--- config.mk ---
export PLATFORM = ihp-sg13g2
export DESIGN_NAME = chroma_demod_flat
export DESIGN_NICKNAME = d
export VERILOG_FILES = /design/src/rtl/chroma_demod_if.sv /design/src/rtl/chroma_demod.sv /design/src/flat_wrapper.sv
export SDC_FILE = /design/constraint.sdc
export NUM_CORES = 1
export LEC_CHECK = 0
export BUFFER_PORTS_ARGS = -buffer_cell sg13g2_buf_1
export CAP_MARGIN = 0
export CORE_ASPECT_RATIO = 1.4
export CORE_MARGIN = 20
export CORE_UTILIZATION = 44
export DETAILED_ROUTE_END_ITERATION = 16
export PLACE_DENSITY = 0.57
export SKIP_CTS_REPAIR_TIMING = 1
export SLEW_MARGIN = 20
export SYNTH_ARGS = -nofsm -noshare
export SYNTH_HDL_FRONTEND = slang
export SYNTH_SLANG_ARGS = --single-unit
--- constraint.sdc ---
create_clock -name clk -period 8.4 [get_ports clk]
set_input_delay 0.42 -clock clk [delete_from_list [all_inputs] [get_ports clk]]
set_output_delay 0.42 -clock clk [all_outputs]
set_load 0.02 [all_outputs]
--- src/rtl/chroma_demod_if.sv ---
// Chroma demodulator stream interface: separated chroma in, filtered U/V and lock status out.
interface chroma_demod_if #(
    parameter int unsigned DATA_WIDTH = 12
);
    logic signed [DATA_WIDTH-1:0] chroma_in;
    logic                         in_valid;
    logic                         burst_gate;
    logic                         line_start;
    logic signed [DATA_WIDTH-1:0] u_out;
    logic signed [DATA_WIDTH-1:0] v_out;
    logic                         out_valid;
    logic                         locked;
    logic [1:0]                   phase_sel;

    modport master (
        output chroma_in, in_valid, burst_gate, line_start,
        input  u_out, v_out, out_valid, locked, phase_sel
    );

    modport slave (
        input  chroma_in, in_valid, burst_gate, line_start,
        output u_out, v_out, out_valid, locked, phase_sel
    );
endinterface

--- src/rtl/chroma_demod.sv ---
// Quadrature chroma demodulator: burst quadrant lock, 4x-subcarrier demod, boxcar U/V filter.
// Optional colour killer (zero outputs while unlocked) enabled by defining CHROMA_DEMOD_KILL_EN.
module chroma_demod #(
    parameter int unsigned DATA_WIDTH = 12,
    parameter int unsigned AVG_LEN    = 8,
    parameter int unsigned BURST_MIN  = 16
) (
    input logic           clk,
    input logic           rst_n,
    chroma_demod_if.slave bus
);
    localparam int unsigned AVG_LOG2 = $clog2(AVG_LEN);
    localparam int unsigned SUM_W    = DATA_WIDTH + AVG_LOG2 + 1;
    localparam int unsigned ACC_W    = DATA_WIDTH + 8;

    localparam logic signed [DATA_WIDTH-1:0] MAX_VAL = {1'b0, {(DATA_WIDTH-1){1'b1}}};
    localparam logic signed [DATA_WIDTH-1:0] MIN_VAL = {1'b1, {(DATA_WIDTH-1){1'b0}}};
    localparam logic signed [SUM_W-1:0]      SUM_MAX = {{(SUM_W-DATA_WIDTH){1'b0}}, MAX_VAL};
    localparam logic signed [SUM_W-1:0]      SUM_MIN = ~SUM_MAX;

    typedef enum logic [1:0] {StIdle, StAccum, StDecide} state_e;

    // Half the products are zero, so the boxcar gain is AVG_LEN/2, not AVG_LEN.
    function automatic logic signed [DATA_WIDTH-1:0] sat_shift(input logic signed [SUM_W-1:0] s);
        logic signed [SUM_W-1:0] sh;
        sh = s >>> (AVG_LOG2 - 1);
        if (sh > SUM_MAX) return MAX_VAL;
        if (sh < SUM_MIN) return MIN_VAL;
        return sh[DATA_WIDTH-1:0];
    endfunction

    logic signed [DATA_WIDTH-1:0] x, x_neg;
    logic signed [ACC_W-1:0]      x_acc;
    logic [1:0]                   ph_q, eff;
    logic [1:0]                   phase_sel_q, phase_sel_d;
    logic                         locked_q, locked_d;
    logic                         kill;

    assign x     = bus.chroma_in;
    assign x_neg = (x == MIN_VAL) ? MAX_VAL : -x;
    assign x_acc = {{(ACC_W-DATA_WIDTH){x[DATA_WIDTH-1]}}, x};
    assign eff   = ph_q + phase_sel_q;

    // Stage 1: demodulated products
    logic signed [DATA_WIDTH-1:0] u_prod_d, v_prod_d, u_prod_q, v_prod_q;
    logic                         p_valid_q;

    always_comb begin
        u_prod_d = '0;
        v_prod_d = '0;
        unique case (eff)
            2'd0: u_prod_d = x;
            2'd1: v_prod_d = x;
            2'd2: u_prod_d = x_neg;
            2'd3: v_prod_d = x_neg;
        endcase
    end

    always_ff @(posedge clk or negedge rst_n) begin
        if (!rst_n) begin
            ph_q      <= '0;
            u_prod_q  <= '0;
            v_prod_q  <= '0;
            p_valid_q <= 1'b0;
        end else begin
            p_valid_q <= bus.in_valid;
            if (bus.in_valid) begin
                ph_q     <= ph_q + 2'd1;
                u_prod_q <= u_prod_d;
                v_prod_q <= v_prod_d;
            end
        end
    end

    // Stage 2: boxcar running sums over a circular history
    logic signed [DATA_WIDTH-1:0] u_hist_q [AVG_LEN];
    logic signed [DATA_WIDTH-1:0] v_hist_q [AVG_LEN];
    logic [AVG_LOG2-1:0]          hist_ptr_q;
    logic signed [SUM_W-1:0]      u_sum_q, v_sum_q, u_sum_d, v_sum_d;
    logic signed [SUM_W-1:0]      u_prod_ext, v_prod_ext, u_old_ext, v_old_ext;
    logic signed [DATA_WIDTH-1:0] u_out_q, v_out_q;
    logic                         out_valid_q;

    assign u_prod_ext = {{(SUM_W-DATA_WIDTH){u_prod_q[DATA_WIDTH-1]}}, u_prod_q};
    assign v_prod_ext = {{(SUM_W-DATA_WIDTH){v_prod_q[DATA_WIDTH-1]}}, v_prod_q};
    assign u_old_ext  = {{(SUM_W-DATA_WIDTH){u_hist_q[hist_ptr_q][DATA_WIDTH-1]}},
                         u_hist_q[hist_ptr_q]};
    assign v_old_ext  = {{(SUM_W-DATA_WIDTH){v_hist_q[hist_ptr_q][DATA_WIDTH-1]}},
                         v_hist_q[hist_ptr_q]};
    assign u_sum_d    = u_sum_q + u_prod_ext - u_old_ext;
    assign v_sum_d    = v_sum_q + v_prod_ext - v_old_ext;

`ifdef CHROMA_DEMOD_KILL_EN
    assign kill = ~locked_q;
`else
    assign kill = 1'b0;
`endif

    always_ff @(posedge clk or negedge rst_n) begin
        if (!rst_n) begin
            for (int i = 0; i < AVG_LEN; i++) begin
                u_hist_q[i] <= '0;
                v_hist_q[i] <= '0;
            end
            hist_ptr_q  <= '0;
            u_sum_q     <= '0;
            v_sum_q     <= '0;
            u_out_q     <= '0;
            v_out_q     <= '0;
            out_valid_q <= 1'b0;
        end else begin
            out_valid_q <= p_valid_q;
            if (p_valid_q) begin
                u_hist_q[hist_ptr_q] <= u_prod_q;
                v_hist_q[hist_ptr_q] <= v_prod_q;
                hist_ptr_q           <= hist_ptr_q + 1'b1;
                u_sum_q              <= u_sum_d;
                v_sum_q              <= v_sum_d;
                u_out_q              <= kill ? '0 : sat_shift(u_sum_d);
                v_out_q              <= kill ? '0 : sat_shift(v_sum_d);
            end
        end
    end

    // Burst lock FSM
    state_e                  state_q, state_d;
    logic signed [ACC_W-1:0] q_acc_q [4];
    logic signed [ACC_W-1:0] q_acc_d [4];
    logic [7:0]              cnt_q, cnt_d;
    logic [1:0]              k_max;

    // Strict compare keeps the lowest index on ties.
    always_comb begin
        k_max = 2'd0;
        for (int i = 1; i < 4; i++) begin
            if (q_acc_q[i] > q_acc_q[k_max]) k_max = 2'(i);
        end
    end

    always_comb begin
        state_d     = state_q;
        q_acc_d     = q_acc_q;
        cnt_d       = cnt_q;
        phase_sel_d = phase_sel_q;
        locked_d    = locked_q;
        unique case (state_q)
            StIdle: begin
                if (bus.burst_gate && bus.in_valid) begin
                    state_d = StAccum;
                    for (int i = 0; i < 4; i++) q_acc_d[i] = '0;
                    q_acc_d[ph_q] = x_acc;
                    cnt_d         = 8'd1;
                end
            end
            StAccum: begin
                if (bus.line_start) begin
                    state_d = StIdle;
                end else if (!bus.burst_gate || cnt_q == 8'hFF) begin
                    state_d = StDecide;
                end else if (bus.in_valid) begin
                    q_acc_d[ph_q] = q_acc_q[ph_q] + x_acc;
                    cnt_d         = cnt_q + 8'd1;
                end
            end
            StDecide: begin
                state_d = StIdle;
                if (32'(cnt_q) >= BURST_MIN) begin
                    phase_sel_d = 2'd2 - k_max;
                    locked_d    = 1'b1;
                end else begin
                    locked_d = 1'b0;
                end
            end
            default: state_d = StIdle;
        endcase
    end

    always_ff @(posedge clk or negedge rst_n) begin
        if (!rst_n) begin
            state_q     <= StIdle;
            for (int i = 0; i < 4; i++) q_acc_q[i] <= '0;
            cnt_q       <= '0;
            phase_sel_q <= '0;
            locked_q    <= 1'b0;
        end else begin
            state_q     <= state_d;
            q_acc_q     <= q_acc_d;
            cnt_q       <= cnt_d;
            phase_sel_q <= phase_sel_d;
            locked_q    <= locked_d;
        end
    end

    assign bus.u_out     = u_out_q;
    assign bus.v_out     = v_out_q;
    assign bus.out_valid = out_valid_q;
    assign bus.locked    = locked_q;
    assign bus.phase_sel = phase_sel_q;
endmodule

--- src/flat_wrapper.sv ---
// flat-port wrapper written by rule: the top's interface ports become plain ports
module chroma_demod_flat 
#(
    parameter int unsigned DATA_WIDTH = 12,
    parameter int unsigned AVG_LEN    = 8,
    parameter int unsigned BURST_MIN  = 16
)
  (clk, rst_n, bus_chroma_in, bus_in_valid, bus_burst_gate, bus_line_start, bus_u_out, bus_v_out, bus_out_valid, bus_locked, bus_phase_sel);
  chroma_demod_if #(.DATA_WIDTH(DATA_WIDTH)) bus_i ();
  input logic clk;
  input logic rst_n;
  input wire logic [$bits(bus_i.chroma_in)-1:0] bus_chroma_in;
  input wire logic [$bits(bus_i.in_valid)-1:0] bus_in_valid;
  input wire logic [$bits(bus_i.burst_gate)-1:0] bus_burst_gate;
  input wire logic [$bits(bus_i.line_start)-1:0] bus_line_start;
  output wire logic [$bits(bus_i.u_out)-1:0] bus_u_out;
  output wire logic [$bits(bus_i.v_out)-1:0] bus_v_out;
  output wire logic [$bits(bus_i.out_valid)-1:0] bus_out_valid;
  output wire logic [$bits(bus_i.locked)-1:0] bus_locked;
  output wire logic [$bits(bus_i.phase_sel)-1:0] bus_phase_sel;
  assign bus_i.chroma_in = bus_chroma_in;
  assign bus_i.in_valid = bus_in_valid;
  assign bus_i.burst_gate = bus_burst_gate;
  assign bus_i.line_start = bus_line_start;
  assign bus_u_out = bus_i.u_out;
  assign bus_v_out = bus_i.v_out;
  assign bus_out_valid = bus_i.out_valid;
  assign bus_locked = bus_i.locked;
  assign bus_phase_sel = bus_i.phase_sel;
  chroma_demod #(.DATA_WIDTH(DATA_WIDTH), .AVG_LEN(AVG_LEN), .BURST_MIN(BURST_MIN)) u_core (.clk(clk), .rst_n(rst_n), .bus(bus_i));
endmodule
; Yosys cells after proc, flatten, opt, wreduce, memory -nomap -nowiden
; Cells that the tools add are included.
[totals]
latchBits = 0
out_inout_bits = 28
mem_count = 0
mem_bits_ro = 0
inputBits = 17
ramBits = 0
word_cells = 148
register_bits = 372
[classes]
muxes = 61
bitwise_logic = 5
n_eq_ne = 12
n_shift = 0
add_sub_neg = 11
n_reduce_logical = 11
div_mod_pow = 0
magnitude_cmp = 14
multipliers = 0
[ops]
columns = cell, n
row1 = 80-bit two-way mux, 4
row2 = 96-bit bitwise mux, 2
row3 = 12-bit two-way mux, 14
row4 = 80-bit case mux with 2 select lines, 1
row5 = 20-bit two-way mux, 7
row6 = 20-bit binary-select mux with 2-bit select, 3
row7 = 80-bit bitwise AND, 1
row8 = 80-bit bitwise mux, 1
row9 = 12-bit binary-select mux with 3-bit select, 2
row10 = 20-bit greater-than comparator, 3
row11 = 12-bit case mux with 2 select lines, 2
row12 = 20-bit demux with 2-bit select, 1
row13 = 12-bit demux with 3-bit select, 1
row14 = 16-bit by 12-bit adder with 16-bit output, 2
row15 = 8-bit two-way mux, 4
row16 = 16-bit by 12-bit subtractor with 16-bit output, 2
row17 = "14-bit by 12-bit greater-than comparator with 1-bit output, second input constant", 2
row18 = "14-bit by 12-bit less-than comparator with 1-bit output, second input constant", 2
row19 = 20-bit by 12-bit adder with 20-bit output, 1
row20 = 8-bit case mux with 2 select lines, 1
row21 = "12-bit == test, second input constant", 1
row22 = 1-bit two-way mux, 12
row23 = 12-bit negation, 1
row24 = 2-bit two-way mux, 5
row25 = other kinds (27), 39

; Depth between registers and ports, before layout
; Gate-level depths: netlist of the first run.
[logic_depth]
depth_word = 15
mapped_depth = 28
ltp_nobuf = 19

; Worst setup path after synthesis of the first run
; OpenSTA, ideal clock, no wires.
[synth_timing]
path_type = register -> register
startpoint = reg u_core.hist_ptr_q[0]
endpoint = reg u_core.u_out_q[1], in the netlist u_core.bus.u_out[1]
period_less_slack_ps = 3216
path_slack_ps = 5184
n_path_buf = 8
path_stages_with_launch = 24
setup_time_ps = 120
t_required_ps = 8280
t_arrival_ps = 3096
cell_sequence = dfrbpq_1 -> buf_16 -> buf_4 -> buf_4 -> buf_8 -> buf_2 -> mux4_1 -> mux2_1 -> xnor2_1 -> inv_1 -> o21ai_1 -> and2_1 -> nand4_1 -> nand3b_1 -> buf_4 -> nand4_1 -> a221oi_1 -> a21o_1 -> buf_1 -> mux2_1 -> a221oi_1 -> buf_8 -> nand3_1 -> nand3_1
[synth_via]
elab_chain_len = 11
word_cells_on_any_way = 15
classes_between = add/sub (1) / order compare (2) / mux (11) / bitwise (1)
[synth_lines]
columns = element, line
row1 = from (decl), chroma_demod.sv:78  ; logic [AVG_LOG2-1:0] hist_ptr_q;
row2 = from (signal assigned), chroma_demod.sv:116  ; hist_ptr_q <= hist_ptr_q + 1'b1;
row3 = 3-bit inverter with 4-bit output (implied by the code) (*), "chroma_demod.sv:86, chroma_demod.sv:87"
row4 = 12-bit binary-select mux with 3-bit select (*), "chroma_demod.sv:86, chroma_demod.sv:87"
row5 = 12-bit two-way mux (implied by the code) (*) (2 in series), "chroma_demod.sv:86, chroma_demod.sv:87"
row6 = 16-bit by 12-bit subtractor with 16-bit output (*), chroma_demod.sv:90  ; assign u_sum_d = u_sum_q + u_prod_ext - u_old_ext;
row7 = 14-bit by 12-bit less-than comparator with 1-bit output, chroma_demod.sv:28  ; if (sh < SUM_MIN) return MIN_VAL;
row8 = 1-bit two-way mux (2 in series), chroma_demod.sv:28
row9 = 1-bit two-way mux, chroma_demod.sv:113  ; if (p_valid_q) begin
row10 = 12-bit two-way mux, chroma_demod.sv:29  ; return sh[DATA_WIDTH-1:0];
row11 = 12-bit two-way mux (*), chroma_demod.sv:28
row12 = to (signal assigned), chroma_demod.sv:119  ; u_out_q <= kill ? '0 : sat_shift(u_sum_d);
row13 = to (decl), chroma_demod.sv:81  ; logic signed [DATA_WIDTH-1:0] u_out_q, v_out_q;
; Mark *: on every way between the ends. The rest lies on a longest branch, timed or not. The select of a mux whose other input is x is not followed.
; A chain may end at the register's enable or synchronous reset.

; Final worst setup path of the first run
[layout_timing]
startpoint = reg u_core.hist_ptr_q[2]
endpoint = reg u_core.v_out_q[2], in the netlist u_core.bus.v_out[2]
[layout_via]
elab_chain_len = 11
word_cells_on_any_way = 15
classes_between = add/sub (1) / order compare (2) / mux (11) / bitwise (1)
[layout_lines]
columns = element, line
row1 = 3-bit inverter with 4-bit output (implied by the code) (*), "chroma_demod.sv:88, chroma_demod.sv:89"
row2 = 12-bit binary-select mux with 3-bit select (*), "chroma_demod.sv:88, chroma_demod.sv:89"
row3 = 12-bit two-way mux (implied by the code) (*) (2 in series), "chroma_demod.sv:88, chroma_demod.sv:89"
row4 = 16-bit by 12-bit subtractor with 16-bit output (*), chroma_demod.sv:91  ; assign v_sum_d = v_sum_q + v_prod_ext - v_old_ext;
row5 = 14-bit by 12-bit less-than comparator with 1-bit output, chroma_demod.sv:28
row6 = 1-bit two-way mux (2 in series), chroma_demod.sv:28
row7 = 1-bit two-way mux, chroma_demod.sv:113
row8 = 12-bit two-way mux, chroma_demod.sv:29
row9 = 12-bit two-way mux (*), chroma_demod.sv:28
row10 = to (signal assigned), chroma_demod.sv:120  ; v_out_q <= kill ? '0 : sat_shift(v_sum_d);
row11 = to (decl), chroma_demod.sv:81
; Marks and branches as above.

==> results of run 1 <==
## final timing paths
check                                                 startpoint                              end  slack (ps)  cells past startpoint
worst max register to register  u_core.hist_ptr_q[2]$_DFFE_PN0P_  u_core.bus.v_out[2]$_DFFE_PN0P_        3340                     25
worst min-delay path             u_core.u_hist_q[10]$_DFFE_PN0P_  u_core.u_hist_q[10]$_DFFE_PN0P_         280                      2
worst max-delay path            u_core.hist_ptr_q[2]$_DFFE_PN0P_  u_core.bus.v_out[2]$_DFFE_PN0P_        3340                     25
min in group asynchronous                                  rst_n    u_core.q_acc_q[9]$_DFFE_PN0P_         500                      1
worst min register to register   u_core.u_hist_q[10]$_DFFE_PN0P_  u_core.u_hist_q[10]$_DFFE_PN0P_         280                      2
max in group asynchronous                                  rst_n  u_core.u_hist_q[25]$_DFFE_PN0P_        6280                      8
## sequential cells by signal (all words and copies together), names as in the netlist
register	count
u_core.hist_ptr_q	3
u_core.v_prod_q	12
u_core.bus.locked	1
u_core.ph_q	2
u_core.v_hist_q	96
u_core.bus.out_valid	1
u_core.q_acc_q	80
u_core.p_valid_q	1
u_core.state_q	2
u_core.bus.phase_sel	2
u_core.bus.u_out	12
u_core.cnt_q	8
u_core.v_sum_q	15
u_core.u_sum_q	15
u_core.bus.v_out	12
u_core.u_hist_q	96
u_core.u_prod_q	12
## worst reg2reg max path: cells and delay by family (launching register included)
| family | cells | stage delay (ps) |
|---|---|---|
| AOI/OAI and AO/OA | 8 | 1640 |
| buffers and inverters | 7 | 1460 |
| and+or+nand+nor | 8 | 1260 |
| muxes | 2 | 330 |
| DFF | 1 | 260 |
## logic make-up (layout without fill, tap and decap cells)
kind of cell,count (synthesis),count (layout),share of synthesized area [%]
mux,284,284,13.9
simple gates,900,900,17.6
flops,370,370,41.2
xor+xnor,157,157,5.18
buf+inv,474,468,8.50
compound gates,594,594,13.7
## synthesized netlist by cell type, types with 15 or more instances
master,number,area share [%]
a22oi_1,51,1.3
mux2_1,236,9.7
inv_1,113,1.4
nor3_1,56,1.2
xor2_1,39,1.3
mux4_1,48,4.2
buf_1,276,4.6
nor4_1,18,0.45
nand4_1,21,0.52
buf_2,45,0.93
a21o_1,54,1.6
and2_1,54,1.1
nor2_1,166,2.7
dfrbpq_1,370,41
nand2_1,282,4.7
or2_1,33,0.68
xnor2_1,118,3.9
a221oi_1,60,2.0
buf_4,22,0.73
nand2b_1,57,1.2
and3_1,22,0.63
nand3_1,104,2.1
and4_1,15,0.49
nor2b_1,37,0.76
a21oi_1,140,2.9
o21ai_1,287,5.9
## metal layers
metal   track usage, %  wire, um  share of wire, %
Metal2            26.2     53100                56
Metal3            13.1     36800                39
Metal4           0.329      4570               4.8
Metal5               0         0                 0
## cell type report
cell class | count | area [um^2] | share of cell area (%)
multi-input cells | 1935 | 22100 | 48.5
clock buffers | 58 | 2630 | 5.76
repair buffers | 294 | 2130 | 4.67
flip-flops and latches | 370 | 18100 | 39.7
inverters | 116 | 637 | 1.39
## per-stage QoR
step                setup WS [ps]  utilization [%]  area, um^2
floorplan                    5180                -       44000
global placement             3410             43.5       43000
detailed placement           3340             43.5       43000
CTS                          3330             46.2       45700
global route                 2830             46.2       45700
finish                       3340             46.2       45700
==> metrics.log, run 1 <==
[metrics] DR vias: 20160
[metrics] Synth Cell Area: about 0.044 mm^2
[metrics] initial antenna violation count: 1
[metrics] minimum period implied by the final worst setup slack: just over 5000 ps
[metrics] Filler Cells Inserted: slightly below 6000
[metrics] CP Buf/Inv Count: 7
[metrics] fin crit share: 60.2%
[metrics] drt pass-1 iters: 5
[metrics] horizontal die dimension: 307 um
[metrics] Synth-to-Final Area Change: 3.77%
[metrics] effective utilization at floorplan: 44.5%
[metrics] drt wl/cell: 34.1 um
[metrics] hpwl dp: 74100 um
[metrics] Critical Path Source Type: register
[metrics] WP data required: 8570 ps
[metrics] commonest non-fill, non-tap cell in the layout: dfrbpq_1
[metrics] Num CTS Buffers: 56
[metrics] count of synthesis-stage warnings from yosys: 1
[metrics] number of I/O pins: 45
[metrics] number of diodes added for antenna fixing: 0
[metrics] sum of overflow across all layers after global routing: 0
[metrics] worst hold margin: 282 ps
[metrics] Highest Clock Rate: 0.198 GHz
[metrics] classification of the worst-slack hold path: reg -> reg
[metrics] global-route wire length before repair: ~140000 um
[metrics] final WL: 94500 um
[metrics] slowest CP cell: a221oi_1
[metrics] Placed Cells: ~2700
[metrics] Vias per Instance: between 7 and 8
[metrics] most prevalent standard cell on the critical path: buf_1
[metrics] clock input transition at the sequential cells of the worst setup and hold paths: 30 ps
[metrics] synthesized netlist net count: between 2000 and 3000
[metrics] Total Die Area: 0.127 mm^2
[metrics] core area: 0.0989 mm^2
[metrics] post-detailed-route count of antenna-violating nets: 0
[metrics] Nets: 2790
[metrics] number of max-cap violations: 0
[metrics] critical path fanouts, max: 8
[metrics] crit path DAT: 5230 ps
[metrics] result of the run: complete, no violations
[metrics] worst-case headroom to the max-slew limit: between 60% and 70%
[metrics] Worst Setup End Kind: register
[metrics] n_taps: 0
[metrics] count of clock tree sinks: 370
[metrics] CP top delay family: compound AO/OA/AOI/OAI gates
[metrics] number of DRC markers in iteration 0: 1434
[metrics] clock root buffer: buf_16
[metrics] count of different cell masters after synthesis: 37
[metrics] maximum number of buffers from clock root to sink: 3
[metrics] most used flip-flop cell after synthesis: dfrbpq_1
[metrics] Placement Rows: 98
[metrics] commonest cells after routing, fill and taps aside: 370 x dfrbpq_1, 294 x buf_1, 287 x o21ai_1, 282 x nand2_1, 236 x mux2_1
[metrics] share of cells above drive strength 1: between 2 and 3%
[metrics] pin count of the biggest net entering global routing: 9
[metrics] number of global-route vias before repair: 19399
[metrics] die span in y: 414 um
[metrics] unrepaired setup endpoints after global routing: no
[metrics] DRC viols: 0
[metrics] count of non-filler cells in the finished layout: 2773
[metrics] CTS tree: done
[metrics] gr usage total: under 10%
[metrics] endpoints failing setup: 0
[metrics] average size of a mapped cell: 15.8 um^2
[metrics] delay of the slowest critical-path stage: 500 ps
[metrics] final RePlAce weighted congestion: 0.504
[metrics] transition time at the pin with the least slew margin: about 880 ps
[metrics] IO Port Bufs: 44
[metrics] number of instances in the synthesized netlist: approximately 2800
[metrics] pins over their fanout limit: 0
[metrics] Clock Skew: approximately 7.5 ps
[metrics] max-slew violation count: 0
[metrics] insertion delay of the later-clocked pin in the worst-skew pair: 290 ps
[metrics] H-tree levels: 3
[metrics] critical path type: reg -> reg
[metrics] Final Hold Vio Count: 0
[metrics] Total Neg Setup Slack: 0 ps
[metrics] proportion of synthesized chip area in sequential cells: 41.2%
[metrics] flop and latch count out of synthesis: 370
Power of run 1 is not shown: default switching activity piles up to over one toggle a cycle in this logic, so the estimate is an artifact.
==> run 2: changes to the inputs <==
--- a/config.mk
+++ b/config.mk
@@ -11,7 +11,7 @@
 export CORE_MARGIN = 20
 export CORE_UTILIZATION = 44
 export DETAILED_ROUTE_END_ITERATION = 16
-export PLACE_DENSITY = 0.57
+export PLACE_DENSITY = 0.59
 export SKIP_CTS_REPAIR_TIMING = 1
 export SLEW_MARGIN = 20
 export SYNTH_ARGS = -nofsm -noshare
==> constraint.sdc (replaced) <==
create_clock -name clk -period 4.3 [get_ports clk]
set_input_delay 0.215 -clock clk [delete_from_list [all_inputs] [get_ports clk]]
set_output_delay 0.215 -clock clk [all_outputs]
set_load 0.02 [all_outputs]
==> run 2 against run 1 <==
Die area stayed put. Clock skew barely moved. Via count is 1.2% higher. Cell area up 0.85%. Critical endpoint is now u_core.bus.phase_sel[1]$_DFFE_PN0P_. Maximum frequency up 25%. First-iteration DRC count is 3.3% higher. Sequential share of layout area is 0.34 points lower. Critical path depth is 4 lower. Final cell count is 1.4% higher. Register-to-register slack lost 3100 ps. Highest routed layer is now Metal5. Worst hold slack got worse by 160 ps. Utilization increased by 0.39 points.
==> metrics.log, run 2 (synthesis gave the netlist of run 1 again) <==
[metrics] Vias per Instance: 7.25 (-0.23%)
[metrics] sum of Metal3 wire segment lengths after detailed routing: 37000 um (+0.55%)
[metrics] number of diodes added for antenna fixing: 0 (unchanged)
[metrics] horizontal die dimension: 307 um (unchanged)
[metrics] worst setup timing slack at the placement stage: 192 ps (-3140 ps)
[metrics] hpwl dp: 74200 um (+0.25%)
[metrics] n_taps: 0 (unchanged)
[metrics] max-slew violation count: 0 (unchanged)
[metrics] Critical Path, Cell by Cell: nand2b_1 > nand2_1 > a221oi_1 > a221oi_1 > o21ai_1 > nand2_2 > buf_1 > o21ai_1 > nand4_1 > nor3_1 > and4_1 > and4_1 > or2_1 > buf_1 > nor4_1 > nor4_1 > and4_1 > and4_1 > nand3_1 > a221oi_1 > nand3b_1
[metrics] clock root buffer: buf_16
[metrics] fin crit share: 94.1% (+34 points)
[metrics] final setup margin: 255 ps (-3090 ps)
[metrics] setup slack, reg-to-reg: 260 ps (-3090 ps)
[metrics] Total Die Area: 0.127 mm^2 (unchanged)
[metrics] crit path DAT: 4210 ps (-1020 ps)
[metrics] worst-case headroom to the max-slew limit: 64.7% (-0.23 points)
[metrics] number of max-cap violations: 0 (unchanged)
[metrics] minimum period implied by the final worst setup slack: 4040 ps (-1010 ps)
[metrics] Clock Skew: 7.35 ps (-0.113 ps)
[metrics] final WL: 94500 um (about the same)
[metrics] most prevalent standard cell on the critical path: and4_1
[metrics] pin count of the biggest net entering global routing: 9 (unchanged)
[metrics] Routed Metal2 length: 51600 um (-2.8%)
[metrics] commonest cells after routing, fill and taps aside: 370 x dfrbpq_1, 314 x buf_1, 287 x o21ai_1, 281 x nand2_1, 236 x mux2_1
[metrics] Highest Clock Rate: 0.247 GHz (+25%)
[metrics] Nets: 2830 (+1.4%)
[metrics] endpoint with the worst hold slack: u_core.state_q[0]$_DFFE_PN0P_
[metrics] pins over their fanout limit: 0 (unchanged)
[metrics] hold path depth: 2 (unchanged)
[metrics] share of cells above drive strength 1: 3.27% (+0.71 points)
[metrics] Num CTS Buffers: 56 (unchanged)
[metrics] critical path type: reg -> reg
[metrics] initial antenna violation count: 0 (-1)
[metrics] Worst Setup End Kind: register
[metrics] slowest CP cell: o21ai_1
[metrics] post-detailed-route count of antenna-violating nets: 0 (unchanged)
[metrics] clock input transition at the sequential cells of the worst setup and hold paths: 30 ps (about the same)
[metrics] critical path fanouts, max: 7 (-1)
[metrics] result of the run: complete, no violations
[metrics] number of global-route vias before repair: 19640 (+1.2%)
[metrics] final RePlAce weighted congestion: 0.486 (-3.7%)
[metrics] Filler Cells Inserted: 5746 (-1.4%)
[metrics] r2r worst-path depth: 21 (-16%)
[metrics] endpoint of the worst register-to-register path: u_core.bus.phase_sel[1]$_DFFE_PN0P_
[metrics] drt wl/cell: 33.6 um (-1.3%)
[metrics] count of clock tree sinks: 370 (unchanged)
[metrics] core area: 0.0989 mm^2 (unchanged)
[metrics] leading registers by flop count: u_core.u_hist_q: 96 flops, u_core.v_hist_q: 96 flops, u_core.q_acc_q: 80 flops
[metrics] Reg-to-Reg Start: u_core.q_acc_q[75]$_DFFE_PN0P_
[metrics] sum of overflow across all layers after global routing: 0 (unchanged)
[metrics] Critical Path Source Type: register
[metrics] Final Hold Vio Count: 0 (unchanged)
[metrics] die span in y: 414 um (unchanged)
[metrics] classification of the worst-slack hold path: in -> reg
[metrics] DRC viols: 0 (unchanged)
[metrics] transition time at the pin with the least slew margin: 884 ps (+5.70 ps)
[metrics] maximum number of buffers from clock root to sink: 3 (unchanged)
[metrics] Synth-to-Final Area Change: 4.65%
[metrics] IO Port Bufs: 44 (unchanged)
[metrics] H-tree levels: 3 (unchanged)
[metrics] DR vias: 20403 (+1.2%)
[metrics] delay of the slowest critical-path stage: 340 ps (-160 ps)
[metrics] Total Neg Setup Slack: 0 ps (unchanged)
[metrics] Placement Rows: 98 (unchanged)
[metrics] drt pass-1 iters: 5 (unchanged)
[metrics] CTS tree: done
[metrics] effective utilization at floorplan: 44.5% (unchanged)
[metrics] gr usage total: 9.54% (-0.016 points)
[metrics] endpoints failing setup: 0 (unchanged)
[metrics] worst min-delay path startpoint: bus_burst_gate
[metrics] global-route wire length before repair: 143000 um (-0.45%)
[metrics] commonest non-fill, non-tap cell in the layout: dfrbpq_1
[metrics] WP data required: 4470 ps (-4100 ps)
[metrics] number of I/O pins: 45 (unchanged)
[metrics] Metal4 wire len: 5900 um (+29%)
[metrics] insertion delay of the later-clocked pin in the worst-skew pair: 290 ps (about the same)
[metrics] number of DRC markers in iteration 0: 1481 (+3.3%)
[run 2: metrics by stage]
step | instance area (um^2) | util (%) | std cells | hold WS (ps)
2_1_floorplan | 44000 | - | 2779 | 191
3_3_place_gp | 43300 | 43.8 | 2743 | 271
3_5_place_dp | 43300 | 43.8 | 2743 | 277
4_1_cts | 46000 | 46.5 | 2801 | 75.5
5_1_grt | 46100 | 46.6 | 2813 | 81.5
6_report | 46100 | 46.6 | 2813 | 122
[run 2: worst max-delay path: cells and delay by family (launching register included)]
family | cells | cell delay, ps
AO/OA/AOI/OAI | 5 | 910
buffers and inverters | 2 | 390
flip-flops | 1 | 280
AND/OR/NAND/NOR | 14 | 2360
[run 2: worst max-delay path by stage]
stage                                                start                             endpoint  slack (ps)  depth (start not counted)
after global placement      u_core.q_acc_q[49]$_DFFE_PN0P_  u_core.bus.phase_sel[1]$_DFFE_PN0P_         280                         20
after detailed placement    u_core.q_acc_q[49]$_DFFE_PN0P_  u_core.bus.phase_sel[1]$_DFFE_PN0P_         190                         21
after CTS                   u_core.q_acc_q[49]$_DFFE_PN0P_  u_core.bus.phase_sel[1]$_DFFE_PN0P_         160                         21
final                       u_core.q_acc_q[75]$_DFFE_PN0P_  u_core.bus.phase_sel[1]$_DFFE_PN0P_         260                         21
after floorplan           u_core.hist_ptr_q[0]$_DFFE_PN0P_      u_core.bus.u_out[1]$_DFFE_PN0P_        1080                         23
after global routing      u_core.hist_ptr_q[2]$_DFFE_PN0P_      u_core.bus.v_out[4]$_DFFE_PN0P_          -4                         23
[run 2: area by class of cell]
type	count	area [um^2]	share of cell area, %
multi-input combinational	1935	22100	48.1
sequential	370	18100	39.4
clock buffer	58	2630	5.71
timing repair buffer	334	2520	5.47
inverter	116	637	1.38
[run 2: layer usage]
layer | vias up | track usage [%] | share of wire, %
Metal5 | - | 0 | 0.037
Metal3 | 833 | 13.2 | 39
Metal1 | 9924 | - | -
Metal2 | 9642 | 25.8 | 55
Metal4 | 4 | 0.522 | 6.2
Power of run 2 is left out for the same reason.
